File: config.mk
export PLATFORM = ihp-sg13g2
export DESIGN_NAME = data_memory_arbiter
export DESIGN_NICKNAME = d
export VERILOG_FILES = /design/src/rtl/mips_mem_pkg.sv /design/src/rtl/round_robin_picker.sv /design/src/rtl/data_memory_arbiter.sv
export SDC_FILE = /design/constraint.sdc
export NUM_CORES = 1
export LEC_CHECK = 0
export BUFFER_PORTS_ARGS = -buffer_cell sg13g2_buf_4
export CAP_MARGIN = 5
export CORE_MARGIN = 35
export CORE_UTILIZATION = 48
export DETAILED_ROUTE_END_ITERATION = 12
export PLACE_DENSITY = 0.78
export SLEW_MARGIN = 20
export SYNTH_ARGS = -nofsm -noshare
export SYNTH_HDL_FRONTEND = slang
export SYNTH_SLANG_ARGS = --single-unit
File: constraint.sdc
create_clock -name clock -period 3.4 [get_ports clock]
set_input_delay 0 -clock clock [delete_from_list [all_inputs] [get_ports clock]]
set_output_delay 0 -clock clock [all_outputs]
set_load 0.01 [all_outputs]
File: src/rtl/mips_mem_pkg.sv
// -----------------------------------------------------------------------------
// mips_mem_pkg
// Definitions shared by the data memory arbiter and its round-robin picker:
// arbiter FSM state encoding and requester port identifiers.
//
// Contents:
//   arb_state_e  - arbiter FSM states (ST_IDLE, ST_ACCESS)
//   PORT_CPU     - port id of the CPU load/store stage (port 0)
//   PORT_LOADER  - port id of the program/debug loader (port 1)
//   burst_width  - width needed to count 0..max_burst
// -----------------------------------------------------------------------------
package mips_mem_pkg;

   typedef enum logic {
      ST_IDLE   = 1'b0,
      ST_ACCESS = 1'b1
   } arb_state_e;

   localparam logic PORT_CPU    = 1'b0;
   localparam logic PORT_LOADER = 1'b1;

   // Counter width able to hold every value from 0 up to max_burst inclusive.
   function automatic int burst_width(input int max_burst);
      return $clog2(max_burst + 1);
   endfunction

endpackage : mips_mem_pkg

File: src/rtl/round_robin_picker.sv
// -----------------------------------------------------------------------------
// round_robin_picker
// Combinational winner selection for the two-port data memory arbiter.
// A lone requester always wins. When both request, the port granted last keeps
// the memory while its run of consecutive grants is still below MAX_BURST;
// otherwise the other port takes over.
//
// Ports:
//   req_0, req_1   in   access requests from port 0 / port 1
//   last_port      in   port id of the most recent grant
//   burst_count    in   consecutive grants already given to last_port
//   valid          out  at least one port is requesting
//   winner         out  port id that should be granted
// -----------------------------------------------------------------------------
module round_robin_picker
   import mips_mem_pkg::*;
#(
   parameter int MAX_BURST = 4,
   parameter int BURST_W   = 3
) (
   input  logic               req_0,
   input  logic               req_1,
   input  logic               last_port,
   input  logic [BURST_W-1:0] burst_count,
   output logic               valid,
   output logic               winner
);

   localparam logic [BURST_W-1:0] BURST_MAX_C = BURST_W'(MAX_BURST);

   logic keep_last_s;

   // Winner selection; a zero burst count means nothing has been granted since
   // reset, so the reset value of last_port (loader) yields the tie to the CPU.
   always_comb begin
      keep_last_s = (burst_count != '0) && (burst_count < BURST_MAX_C);
      valid       = req_0 | req_1;
      winner      = PORT_CPU;
      if (req_0 && req_1) begin
         if (keep_last_s) begin
            winner = last_port;
         end else begin
            winner = ~last_port;
         end
      end else if (req_1) begin
         winner = PORT_LOADER;
      end else begin
         winner = PORT_CPU;
      end
   end

endmodule : round_robin_picker

File: src/rtl/data_memory_arbiter.sv
// -----------------------------------------------------------------------------
// data_memory_arbiter
// Shares one single-ported, combinationally-read data memory between the CPU
// load/store stage (port 0) and the program/debug loader (port 1). Every
// transaction takes two cycles: an IDLE cycle in which the request is sampled
// and latched, then an ACCESS cycle in which the memory is driven from the
// latch and the owner's ack is high. Reads land in the owner's read_data
// register at the edge that ends ACCESS; writes commit in memory at that edge.
//
// Ports:
//   clock, reset                      rising-edge clock, async active-high reset
//   req_x, write_enable_x,
//   address_x, write_data_x           request channel of port x (0 = CPU,
//                                     1 = loader); held until ack
//   ack_x                             high during port x's ACCESS cycle
//   read_data_x                       last read result returned to port x
//   mem_address, mem_write_data,
//   mem_write_enable                  drive the data memory (zero while idle)
//   mem_read_data                     combinational read data from memory
//   busy                              high during ACCESS
// -----------------------------------------------------------------------------
module data_memory_arbiter
   import mips_mem_pkg::*;
#(
   parameter int DATA_WIDTH = 32,
   parameter int ADDR_WIDTH = 32,
   parameter int MAX_BURST  = 4
) (
   input  logic                  clock,
   input  logic                  reset,
   input  logic                  req_0,
   input  logic                  req_1,
   input  logic                  write_enable_0,
   input  logic                  write_enable_1,
   input  logic [ADDR_WIDTH-1:0] address_0,
   input  logic [ADDR_WIDTH-1:0] address_1,
   input  logic [DATA_WIDTH-1:0] write_data_0,
   input  logic [DATA_WIDTH-1:0] write_data_1,
   output logic                  ack_0,
   output logic                  ack_1,
   output logic [DATA_WIDTH-1:0] read_data_0,
   output logic [DATA_WIDTH-1:0] read_data_1,
   output logic [ADDR_WIDTH-1:0] mem_address,
   output logic [DATA_WIDTH-1:0] mem_write_data,
   output logic                  mem_write_enable,
   input  logic [DATA_WIDTH-1:0] mem_read_data,
   output logic                  busy
);

   localparam int                 BURST_W     = burst_width(MAX_BURST);
   localparam logic [BURST_W-1:0] BURST_MAX_C = BURST_W'(MAX_BURST);
   localparam logic [BURST_W-1:0] BURST_ONE_C = BURST_W'(1);

   arb_state_e            state_q,  state_d;
   logic                  owner_q,  owner_d;
   logic                  last_q,   last_d;
   logic [BURST_W-1:0]    burst_q,  burst_d;
   logic [ADDR_WIDTH-1:0] addr_q,   addr_d;
   logic [DATA_WIDTH-1:0] wdata_q,  wdata_d;
   logic                  we_q,     we_d;
   logic [DATA_WIDTH-1:0] rdata0_q, rdata0_d;
   logic [DATA_WIDTH-1:0] rdata1_q, rdata1_d;

   logic pick_valid_s;
   logic pick_winner_s;

   round_robin_picker #(
      .MAX_BURST (MAX_BURST),
      .BURST_W   (BURST_W)
   ) u_picker (
      .req_0       (req_0),
      .req_1       (req_1),
      .last_port   (last_q),
      .burst_count (burst_q),
      .valid       (pick_valid_s),
      .winner      (pick_winner_s)
   );

   // Next-state logic: grant and latch in IDLE, retire the access in ACCESS.
   always_comb begin
      state_d  = state_q;
      owner_d  = owner_q;
      last_d   = last_q;
      burst_d  = burst_q;
      addr_d   = addr_q;
      wdata_d  = wdata_q;
      we_d     = we_q;
      rdata0_d = rdata0_q;
      rdata1_d = rdata1_q;
      case (state_q)
         ST_IDLE: begin
            if (pick_valid_s) begin
               state_d = ST_ACCESS;
               owner_d = pick_winner_s;
               last_d  = pick_winner_s;
               if (pick_winner_s == PORT_LOADER) begin
                  addr_d  = address_1;
                  wdata_d = write_data_1;
                  we_d    = write_enable_1;
               end else begin
                  addr_d  = address_0;
                  wdata_d = write_data_0;
                  we_d    = write_enable_0;
               end
               // Run length restarts on a port change and saturates otherwise.
               if (pick_winner_s != last_q) begin
                  burst_d = BURST_ONE_C;
               end else if (burst_q < BURST_MAX_C) begin
                  burst_d = burst_q + BURST_ONE_C;
               end else begin
                  burst_d = burst_q;
               end
            end else begin
               state_d = ST_IDLE;
            end
         end
         ST_ACCESS: begin
            state_d = ST_IDLE;
            if (!we_q) begin
               if (owner_q == PORT_LOADER) begin
                  rdata1_d = mem_read_data;
               end else begin
                  rdata0_d = mem_read_data;
               end
            end else begin
               rdata0_d = rdata0_q;
               rdata1_d = rdata1_q;
            end
         end
         default: begin
            state_d = ST_IDLE;
         end
      endcase
   end

   // State, request latch, grant history and read data registers.
   always_ff @(posedge clock or posedge reset) begin
      if (reset) begin
         state_q  <= ST_IDLE;
         owner_q  <= PORT_CPU;
         last_q   <= PORT_LOADER;
         burst_q  <= '0;
         addr_q   <= '0;
         wdata_q  <= '0;
         we_q     <= 1'b0;
         rdata0_q <= '0;
         rdata1_q <= '0;
      end else begin
         state_q  <= state_d;
         owner_q  <= owner_d;
         last_q   <= last_d;
         burst_q  <= burst_d;
         addr_q   <= addr_d;
         wdata_q  <= wdata_d;
         we_q     <= we_d;
         rdata0_q <= rdata0_d;
         rdata1_q <= rdata1_d;
      end
   end

   // Output decode from registered state; the async reset clears state_q at
   // once, so ack and mem_write_enable fall together with reset.
   always_comb begin
      ack_0            = 1'b0;
      ack_1            = 1'b0;
      busy             = 1'b0;
      mem_address      = '0;
      mem_write_data   = '0;
      mem_write_enable = 1'b0;
      if (state_q == ST_ACCESS) begin
         busy             = 1'b1;
         ack_0            = (owner_q == PORT_CPU);
         ack_1            = (owner_q == PORT_LOADER);
         mem_address      = addr_q;
         mem_write_data   = wdata_q;
         mem_write_enable = we_q;
      end else begin
         busy             = 1'b0;
         mem_address      = '0;
         mem_write_data   = '0;
         mem_write_enable = 1'b0;
      end
   end

   assign read_data_0 = rdata0_q;
   assign read_data_1 = rdata1_q;

endmodule : data_memory_arbiter

==> impl_summary.txt, run 1 <==
----------------------------------------------------
[Outcome]
  Status ... finished, violations left
  Failing checks ... max-fanout violations

[Global routing]
  First-pass GRT wire length ... 66700 um
  Vias in the first global route ... 8178
  Pin count of the biggest net entering global routing ... 17
  Antenna violations before repair ... 0
  Total global routing track utilization ... 10.8%
  Congestion Overflow GR ... 0

[STA]
  Timing-limited maximum frequency ... 461 MHz
  Final setup fails ... 0
  Number of hold violations in the final report ... 0
  Minimum hold slack ... 198 ps
  Min Clock Period, post-route ... 2170 ps
  Final worst clock skew ... 13.0 ps
  Pins over their fanout limit ... 1
  Transition time at the pin with the least slew margin ... 444 ps
  Normalized max-slew margin ... 82.3%
  Final-report max-slew violation count ... 0
  Setup TNS ... 0 ps
  Unrepaired setup endpoints after global routing ... false
  Period utilisation layout ... 63.8%

[Drt]
  Via density per instance ... 6.41
  Count of routing violations after the opening detailed-route iteration ... 548
  Number of vias in the routed layout ... 8050
  Detail Route Antenna Nets ... 0
  Router iterations before antenna repair ... 5
  DRC violation count after routing ... 0
  Total wire length after detailed routing ... 47200 um
  Wirelength per Cell ... 37.6 um

[Critical path]
  Required time reported for the critical path endpoint ... 3640 ps
  Category of the worst setup path launch point ... register
  Arrival time reported for the critical path endpoint ... 2410 ps
  Critical Setup Path Class ... reg2reg
  Flop-to-flop setup slack ... 1230 ps
  Critical Path Sink Type ... register
  Critical path fanouts, max ... 8

[Power and ir drop]
  Static Leak ... 609 nW
  Maximum ir drop on the vdd rail ... between 10000 and 15000 uV
  Power density over the cells ... 376 nW/um2

[Synth]
  Gate Count Post-Synth ... 697
  Nets in the synthesized netlist ... 863
  Fraction of the mapped netlist area in compound gates ... 11.9%
  Combined area of all synthesized cells ... roughly 13000 um2
  Most frequent cells after synthesis ... 135 x dfrbpq_1, 69 x nand4_1, 68 x and2_1
  Combinational family with the most area after synthesis ... simple AND/OR/NAND/NOR gates
  Share of cell area taken by muxes after synthesis ... 9.03%
  Biggest area contributors in the synthesized netlist ... dfrbpq_1 50%, mux2_1 9.0%, nand4_1 5.7%
  Library cell with the highest instance count after synthesis ... dfrbpq_1
  Library cells used by synthesis ... 33
  Yosys synthesis warning count ... 1
  Post-synthesis cell type with the largest combined area ... dfrbpq_1
  Fraction of the mapped netlist area in simple logic gates ... 19.7%
  Primary flip-flop cell chosen by synthesis mapping ... dfrbpq_1
  Share of the synthesized area in the top cell type ... 49.9%
  Post-synthesis share of cell area spent on xor and xnor gates ... 0%
  Post-synthesis register bit count ... 135
  Mean instance size in the synthesized netlist ... 19.0 um2
  Share of the yosys chip area belonging to registers ... roughly half

[Hold path]
  Class of the tightest hold or removal check ... in2reg

[Final layout]
  Number of antenna cells inserted ... 0
  Fraction of final layout cells sized beyond drive strength 1 ... approximately 29%
  Fill count ... 938
  Area added between synthesis and finish ... 61.9%
  # nets final ... roughly 1.4k

[Clock tree]
  Worst-case clock buffer depth ... 3
  PostCTS Resize Cnt ... 0
  Sinks on Clock Net ... 135
  Clock H-tree levels ... 5
  CTS buffer count ... 49
  Reg clk slew, reported paths ... 30 ps
  Root buf cell ... buf_8
  Clock tree from TritonCTS ... done
  Clock Latency Late Sink ... 370 ps

[Floorplan]
  Effective utilization at floorplan ... 49.1%
  Die Footprint ... roughly 56000 um2
  Number of top-level pins ... approximately 300
  Die extent in x ... around 240 um
  Number of rows created at floorplan ... 43
  Standard cell core area ... 27000 um2
  Die boundary height ... 236 um
  Tap cell instance count ... 0

[Job]
  Max-cap check violation count ... 0

[Placement]
  Final estimated routing congestion in global placement ... approximately 0.63
  Input/output buffers ... just under 300
  Detailed placer's ending HPWL ... 33500 um

----------------------------------------------------
[worst max-delay path, stage by stage, from the launching register on]
cell and delay (ps):
dfrbpq_1 200, buf_1 150, nand3b_1 170, a21oi_2 180, buf_1 200, buf_1 180
buf_1 200, buf_1 220, o21ai_1 120, nand3_1 60, dlygate4sd3_1 370
[what timing repair did]
action                    in CTS  in global routing
setup buffers                  0                  0
hold buffers                 167                  0
hold endpoints to repair     132                  0
[cell families after synthesis]
logic type / Yosys count
AOI/OAI and AO/OA: 141
muxes: 66
buffers and inverters: 84
and+or+nand+nor: 271
DFF: 135
[metal layers]
layer   vias to the layer above  GRT usage, %  wire length [um]
Metal1                     3812             -                 -
Metal2                     3850          25.6             22200
Metal3                      380          17.9             22300
Metal4                        8         0.797              2580
Metal5                        -             0                95
[where the power goes]
| group | switching (W) | internal [W] |
|---|---|---|
| registers | 0.000313 | 0.00314 |
| logic | 0.00107 | 0.00155 |
| clock network | 0.000608 | 0.00140 |
[placed cells by master (no fill, tap or decap), types with 7 or more instances in the layout]
master,count
o21ai_1,66
inv_1,11
dlygate4sd3_1,167
buf_16,16
mux2_1,66
nor2b_1,46
nand3_1,66
nor2_1,7
a221oi_1,45
dfrbpq_1,135
buf_8,33
buf_4,297
a22oi_1,24
and2_1,68
buf_1,114
nand4_1,69
[through the flow]
step | setup slack, ps | total power, W | util, % | cells | area (um2)
after floorplan | 886 | 0.00450 | - | 697 | 13300
after global placement | 1730 | 0.00545 | 63.7 | 1032 | 17200
after detailed placement | 1660 | 0.00550 | 63.7 | 1032 | 17200
after CTS | 1340 | 0.00795 | 79.5 | 1255 | 21500
after global routing | 1100 | 0.00837 | 79.5 | 1255 | 21500
final | 1230 | 0.00808 | 79.5 | 1255 | 21500
[final cells by class]
cell class	instances	area [um2]	share of cell area [%]
clock buffer	49	1500	7.00
clock inverter	7	38.1	0.177
inverter	8	65.3	0.304
multi-input combinational	478	5390	25.1
sequential	135	6610	30.8
timing repair buffer	578	7870	36.6
[path summary, 6_finish.rpt]
path / from / endpoint / cells after the start
max in group asynchronous: reset / wdata_q[4] / 7
hold / removal: address_1[29] / addr_q[29] / 4
setup / recovery: state_q / addr_q[3] / 10
min in group asynchronous: reset / addr_q[24] / 3
hold reg to reg: read_data_0[19] / read_data_0[19] / 1
setup reg to reg: state_q / addr_q[3] / 10
[state kept, by name (all words and copies together) (netlist names)]
register / count
read_data_0: 32
wdata_q: 32
addr_q: 32
last_q: 1
we_q: 1
read_data_1: 32
state_q: 1
burst_q: 3
owner_q: 1
No activity file was read; power rests on OpenSTA's default activity.
==> run 2, diff against run 1 <==
- clock period: 3.4 -> 2.1 ns (I/O delays scaled with it)
==> impl_summary.txt, run 2 (synthesis results as in run 1) <==
----------------------------------------------------
[Clock tree]
  Root buf cell ... buf_8 (unchanged)
  Clock H-tree levels ... 5 (unchanged)
  Clock tree from TritonCTS ... done (unchanged)
  Number of buffers inserted to repair setup after CTS ... 0 (unchanged)
  Clock Latency Late Sink ... 370 ps (about the same)
  Reg clk slew, reported paths ... 30 ps (about the same)
  Worst-case clock buffer depth ... 3 (unchanged)
  CTS buffer count ... 49 (unchanged)
  Sinks on Clock Net ... 135 (unchanged)

[Floorplan]
  Tap cell instance count ... 0 (unchanged)
  Die Footprint ... 55800 um2 (unchanged)
  Die boundary height ... 236 um (unchanged)
  Standard cell core area ... 27000 um2 (unchanged)
  Number of rows created at floorplan ... 43 (unchanged)
  Number of top-level pins ... 298 (unchanged)
  Effective utilization at floorplan ... 49.1% (unchanged)
  Die extent in x ... 236 um (unchanged)

[STA]
  Setup TNS ... 0 ps (unchanged)
  Transition time at the pin with the least slew margin ... 478 ps (was 444 ps)
  Final setup fails ... 0 (unchanged)
  Final-report max-slew violation count ... 0 (unchanged)
  Number of hold violations in the final report ... 0 (unchanged)
  Final worst clock skew ... 12.3 ps (was 13.0 ps)
  Normalized max-slew margin ... 80.9% (was 82.3%)
  Min Clock Period, post-route ... 1990 ps (was 2170 ps)
  Unrepaired setup endpoints after global routing ... false (unchanged)
  Period utilisation layout ... 94.7% (was 63.8%)
  Timing-limited maximum frequency ... 503 MHz (was 461 MHz)
  Pins over their fanout limit ... 1 (unchanged)

[Global routing]
  Congestion Overflow GR ... 0 (unchanged)
  First-pass GRT wire length ... 68200 um (was 66700 um)
  Antenna violations before repair ... 0 (unchanged)
  Vias in the first global route ... 8192 (was 8178)
  Total global routing track utilization ... 11.0% (was 10.8%)
  Pin count of the biggest net entering global routing ... 17 (unchanged)

[Power and ir drop]
  Static Leak ... 606 nW (was 609 nW)
  Power density over the cells ... 606 nW/um2 (was 376 nW/um2)
  Post-layout total power ... 0.0131 W (was 0.00808 W)
  Maximum ir drop on the vdd rail ... 8060 uV (was 11800 uV)

[Final layout]
  Area added between synthesis and finish ... 63.0% (was 61.9%)
  Fraction of final layout cells sized beyond drive strength 1 ... 29.2% (was 28.5%)
  Commonest non-fill, non-tap cell in the layout ... buf_4 (unchanged)
  # nets final ... 1430 (was 1416)
  Commonest cells after routing, fill and taps aside ... 299 x buf_4, 166 x dlygate4sd3_1, 135 x dfrbpq_1 (was 297 x buf_4, 167 x dlygate4sd3_1, 135 x dfrbpq_1)
  Final instance area ... 21600 um2 (was 21500 um2)
  Number of antenna cells inserted ... 0 (unchanged)

[Critical path]
  Worst Reg2Reg Path Length in Cells ... 9 (was 10)
  Category of the worst setup path launch point ... register (unchanged)
  Arrival time reported for the critical path endpoint ... 2240 ps (was 2410 ps)
  Startpoint of the worst-slack reg-to-reg timing path ... last_q (was state_q)
  Flop-to-flop setup slack ... 110 ps (was 1230 ps)
  Required time reported for the critical path endpoint ... 2350 ps (was 3640 ps)
  Worst setup path startpoint ... last_q (was state_q)
  Critical Setup Path Class ... reg2reg (unchanged)
  Critical path fanouts, max ... 8 (unchanged)
  Critical Path Sink Type ... register (unchanged)
  Reg-to-reg endpoint ... wdata_q[10] (was addr_q[3])

[Drt]
  Detail Route Antenna Nets ... 0 (unchanged)
  Number of vias in the routed layout ... 8019 (was 8050)
  Router iterations before antenna repair ... 5 (unchanged)
  DRC violation count after routing ... 0 (unchanged)
  Total wire length after detailed routing ... 47600 um (was 47200 um)
  Count of routing violations after the opening detailed-route iteration ... 407 (was 548)
  Via density per instance ... 6.32 (was 6.41)
  Wirelength per Cell ... 37.5 um (was 37.6 um)

[Outcome]
  Failing checks ... max-fanout violations (unchanged)
  Status ... finished, violations left (unchanged)

[Hold path]
  Worst min-delay path endpoint ... addr_q[13] (was addr_q[29])
  Class of the tightest hold or removal check ... in2reg (unchanged)
  Min-delay src ... address_1[13] (was address_1[29])
  Hold depth ... 4 (unchanged)

[Placement]
  Detailed placer's ending HPWL ... 33700 um (was 33500 um)
  Placed standard-cell area ... 17400 um2 (was 17200 um2)
  Final estimated routing congestion in global placement ... 0.624 (was 0.627)
  Input/output buffers ... 297 (unchanged)

[Job]
  Max-cap check violation count ... 0 (unchanged)

----------------------------------------------------
run 2: cell type report:
| cell class | count | area [um2] |
|---|---|---|
| Clock buffer | 49 | 1500 |
| Clock inverter | 7 | 38.1 |
| Fill cell | 912 | 5380 |
| Inverter | 8 | 67.1 |
| Multi-Input combinational cell | 478 | 5390 |
| Sequential cell | 135 | 6610 |
| Timing Repair Buffer | 592 | 8000 |
run 2: per-stage QoR:
step,instances,worst slack [ps],hold WS (ps),utilization (%)
after detailed placement,1047,650,188,64.3
after CTS,1269,117,175,80.1
after global placement,1047,701,186,64.3
final,1269,110,202,80.1
after floorplan,697,713,118,-
after global routing,1269,1.90,174,80.1
run 2: worst max path at each step:
stage / slack, ps / cells past startpoint / endpoint
finish: 110 / 9 / wdata_q[10]
global placement: 700 / 7 / addr_q[6]
global route: 2 / 9 / wdata_q[10]
detailed placement: 650 / 7 / wdata_q[24]
CTS: 120 / 9 / wdata_q[10]
floorplan: 710 / 1 / addr_q[0]
run 2: timing repair:
action                                 in CTS  in global routing
hold buffers                              166                  0
setup endpoints to repair                   0                  1
endpoints found under the hold margin     134                  0
resized for setup                           0                  1
run 2: critical path, stage by stage, from the launching register on:
cell           delay, ps
dfrbpq_1             260
and2_1               120
o21ai_1               50
buf_1                170
buf_2                160
buf_1                160
nand4_1              130
dlygate4sd3_1        420
nand3_1               40
dlygate4sd3_1        360
run 2: where the power goes:
part	internal [W]	switching, W
Sequential	0.00508	0.000509
Combinational	0.00253	0.00171
Clock	0.00227	0.000997
run 2: per-layer routing:
layer   global-route usage [%]  vias to the layer above  routed length, um
Metal3                    18.1                      304              22100
Metal2                    26.6                     3861              23600
Metal4                   0.407                        2               1850
Metal5                       0                        -                 11
Metal1                       -                     3852                  -
==> run 3, diff against run 2 <==
- RECOVER_POWER: default -> 25
==> impl_summary.txt, run 3 (synthesis results as in run 1) <==
----------------------------------------------------
[Global routing]
  First-pass GRT wire length ... 68200 um (unchanged)
  Vias in the first global route ... 8192 (unchanged)
  Antenna violations before repair ... 0 (unchanged)
  Total global routing track utilization ... 11.0% (unchanged)
  Congestion Overflow GR ... 0 (unchanged)
  Pin count of the biggest net entering global routing ... 17 (unchanged)

[Power and ir drop]
  Static Leak ... 617 nW (was 606 nW)
  Switch Pwr ... 0.00318 W (was 0.00322 W)
  Sw Share ... 25.0% (was 24.6%)
  Part of the total power dissipated in combinational logic ... 30.5% (was 32.4%)
  Part of the power in registers ... 43.7% (was 42.7%)
  Maximum ir drop on the vdd rail ... 7970 uV (was 8060 uV)
  Total internal power ... 0.00951 W (was 0.00987 W)
  Power density over the cells ... 600 nW/um2 (was 606 nW/um2)
  Clock network power share ... 25.7% (was 24.9%)

[Drt]
  Number of vias in the routed layout ... 8015 (was 8019)
  Detail Route Antenna Nets ... 0 (unchanged)
  Wirelength per Cell ... 37.4 um (was 37.5 um)
  Total wire length after detailed routing ... 47400 um (was 47600 um)
  Count of routing violations after the opening detailed-route iteration ... 462 (was 407)
  Via density per instance ... 6.32 (about the same)
  DRC violation count after routing ... 0 (unchanged)
  Router iterations before antenna repair ... 5 (unchanged)

[Floorplan]
  Die boundary height ... 236 um (unchanged)
  Effective utilization at floorplan ... 49.1% (unchanged)
  Tap cell instance count ... 0 (unchanged)
  Die extent in x ... 236 um (unchanged)
  Standard cell core area ... 27000 um2 (unchanged)
  Number of top-level pins ... 298 (unchanged)
  Die Footprint ... 55800 um2 (unchanged)
  Number of rows created at floorplan ... 43 (unchanged)

[STA]
  Min Clock Period, post-route ... 2000 ps (was 1990 ps)
  Final-report max-slew violation count ... 0 (unchanged)
  Period utilisation layout ... 95.1% (was 94.7%)
  Number of hold violations in the final report ... 0 (unchanged)
  Unrepaired setup endpoints after global routing ... false (unchanged)
  Final setup fails ... 0 (unchanged)
  Timing-limited maximum frequency ... 501 MHz (was 503 MHz)
  Pins over their fanout limit ... 1 (unchanged)
  Transition time at the pin with the least slew margin ... 459 ps (was 478 ps)
  Final worst clock skew ... 12.8 ps (was 12.3 ps)
  Setup TNS ... 0 ps (unchanged)
  Normalized max-slew margin ... 81.7% (was 80.9%)

[Clock tree]
  Clock H-tree levels ... 5 (unchanged)
  Root buf cell ... buf_8 (unchanged)
  Clock Latency Late Sink ... 370 ps (about the same)
  CTS buffer count ... 49 (unchanged)
  Worst-case clock buffer depth ... 3 (unchanged)
  Clock tree from TritonCTS ... done (unchanged)
  Number of buffers inserted to repair setup after CTS ... 0 (unchanged)
  Sinks on Clock Net ... 135 (unchanged)
  Reg clk slew, reported paths ... 30 ps (about the same)

[Critical path]
  Critical Setup Path Class ... reg2reg (unchanged)
  Worst setup path startpoint ... last_q (unchanged)
  Critical path fanouts, max ... 8 (unchanged)
  Category of the worst setup path launch point ... register (unchanged)
  Reg-to-reg endpoint ... wdata_q[10] (unchanged)
  Critical Path Sink Type ... register (unchanged)
  Flop-to-flop setup slack ... 100 ps (was 110 ps)
  Arrival time reported for the critical path endpoint ... 2250 ps (was 2240 ps)
  Required time reported for the critical path endpoint ... 2350 ps (about the same)
  Worst Reg2Reg Path Length in Cells ... 9 (unchanged)
  Startpoint of the worst-slack reg-to-reg timing path ... last_q (unchanged)
  Capture point of the worst path ... wdata_q[10] (unchanged)

[Final layout]
  # nets final ... 1430 (unchanged)
  Number of antenna cells inserted ... 0 (unchanged)
  Area added between synthesis and finish ... 59.6% (was 63.0%)
  Fill count ... 972 (was 912)
  Commonest cells after routing, fill and taps aside ... 236 x buf_4, 181 x buf_1, 166 x dlygate4sd3_1 (was 299 x buf_4, 166 x dlygate4sd3_1, 135 x dfrbpq_1)
  Share of the core filled with cells ... 78.4% (was 80.1%)
  Fraction of final layout cells sized beyond drive strength 1 ... 24.0% (was 29.2%)
  Commonest non-fill, non-tap cell in the layout ... buf_4 (unchanged)

[Outcome]
  Status ... finished, violations left (unchanged)
  Failing checks ... max-fanout violations (unchanged)

[Job]
  Max-cap check violation count ... 0 (unchanged)

[Placement]
  Input/output buffers ... 297 (unchanged)
  Detailed placer's ending HPWL ... 33700 um (unchanged)
  Final estimated routing congestion in global placement ... 0.624 (unchanged)

[Hold path]
  Class of the tightest hold or removal check ... in2reg (unchanged)

----------------------------------------------------
-- run 3: cell count changes in the layout (fill, tap and decap cells not counted), sizes merged --
| cell | previous run | this run |
|---|---|---|
| dlygate4sd2 | 0 | 1 |
| buf | 475 | 474 |
-- run 3: through the flow --
step                      cells  hold slack (ps)  setup WS, ps  total power (W)  instance area [um2]
final                      1269              201           102           0.0127                21200
after global routing       1269              174          1.90           0.0132                21200
after CTS                  1269              175           117           0.0129                21600
after detailed placement   1047              188           650          0.00893                17400
after global placement     1047              186           701          0.00887                17400
after floorplan             697              118           713          0.00726                13300
-- run 3: metal layers --
| layer | global-route usage (%) | vias up | part of all wire [%] | wire, um |
|---|---|---|---|---|
| Metal4 | 0.407 | 2 | 3.6 | 1700 |
| Metal3 | 18.1 | 285 | 46 | 22000 |
| Metal1 | - | 3861 | - | - |
| Metal5 | 0 | - | 0.023 | 11 |
| Metal2 | 26.6 | 3867 | 50 | 23700 |
-- run 3: worst min-delay path by stage --
stage	from	end	slack, ps	depth (start not counted)
floorplan	write_data_0[10]	wdata_q[10]	120	2
finish	address_1[13]	addr_q[13]	200	4
global placement	write_data_0[9]	wdata_q[9]	190	3
CTS	mem_read_data[25]	read_data_0[25]	180	3
detailed placement	write_data_0[18]	wdata_q[18]	190	3
global route	mem_read_data[29]	read_data_0[29]	170	3
-- run 3: power by group through the flow --
stage,Combinational (W),Sequential [W],Clock (W)
3_5_place_dp,0.00338,0.00555,0
6_report,0.00387,0.00555,0.00327
2_1_floorplan,0.00173,0.00553,0
5_1_grt,0.00415,0.00563,0.00340
3_3_place_gp,0.00334,0.00554,0
4_1_cts,0.00412,0.00555,0.00324
-- run 3: cell type report --
class	count	area, um2	share of cell area, %
timing repair buffer	592	7550	35.7
sequential	135	6610	31.3
multi-input combinational	478	5390	25.5
clock buffer	49	1500	7.11
inverter	8	65.3	0.309
clock inverter	7	38.1	0.180
-- run 3: worst max-delay path, stage by stage, from the launching register on --
cell           delay (ps)
dfrbpq_1              260
and2_1                120
o21ai_1                50
buf_1                 170
buf_2                 160
buf_1                 170
nand4_1               140
dlygate4sd3_1         420
nand3_1                40
dlygate4sd3_1         360
-- run 3: what timing repair did --
item                                   4_1_cts  5_1_grt
endpoints found under the hold margin      134        0
hold buffers                               166        0
resized for setup                            0        1
setup endpoints to repair                    0        1
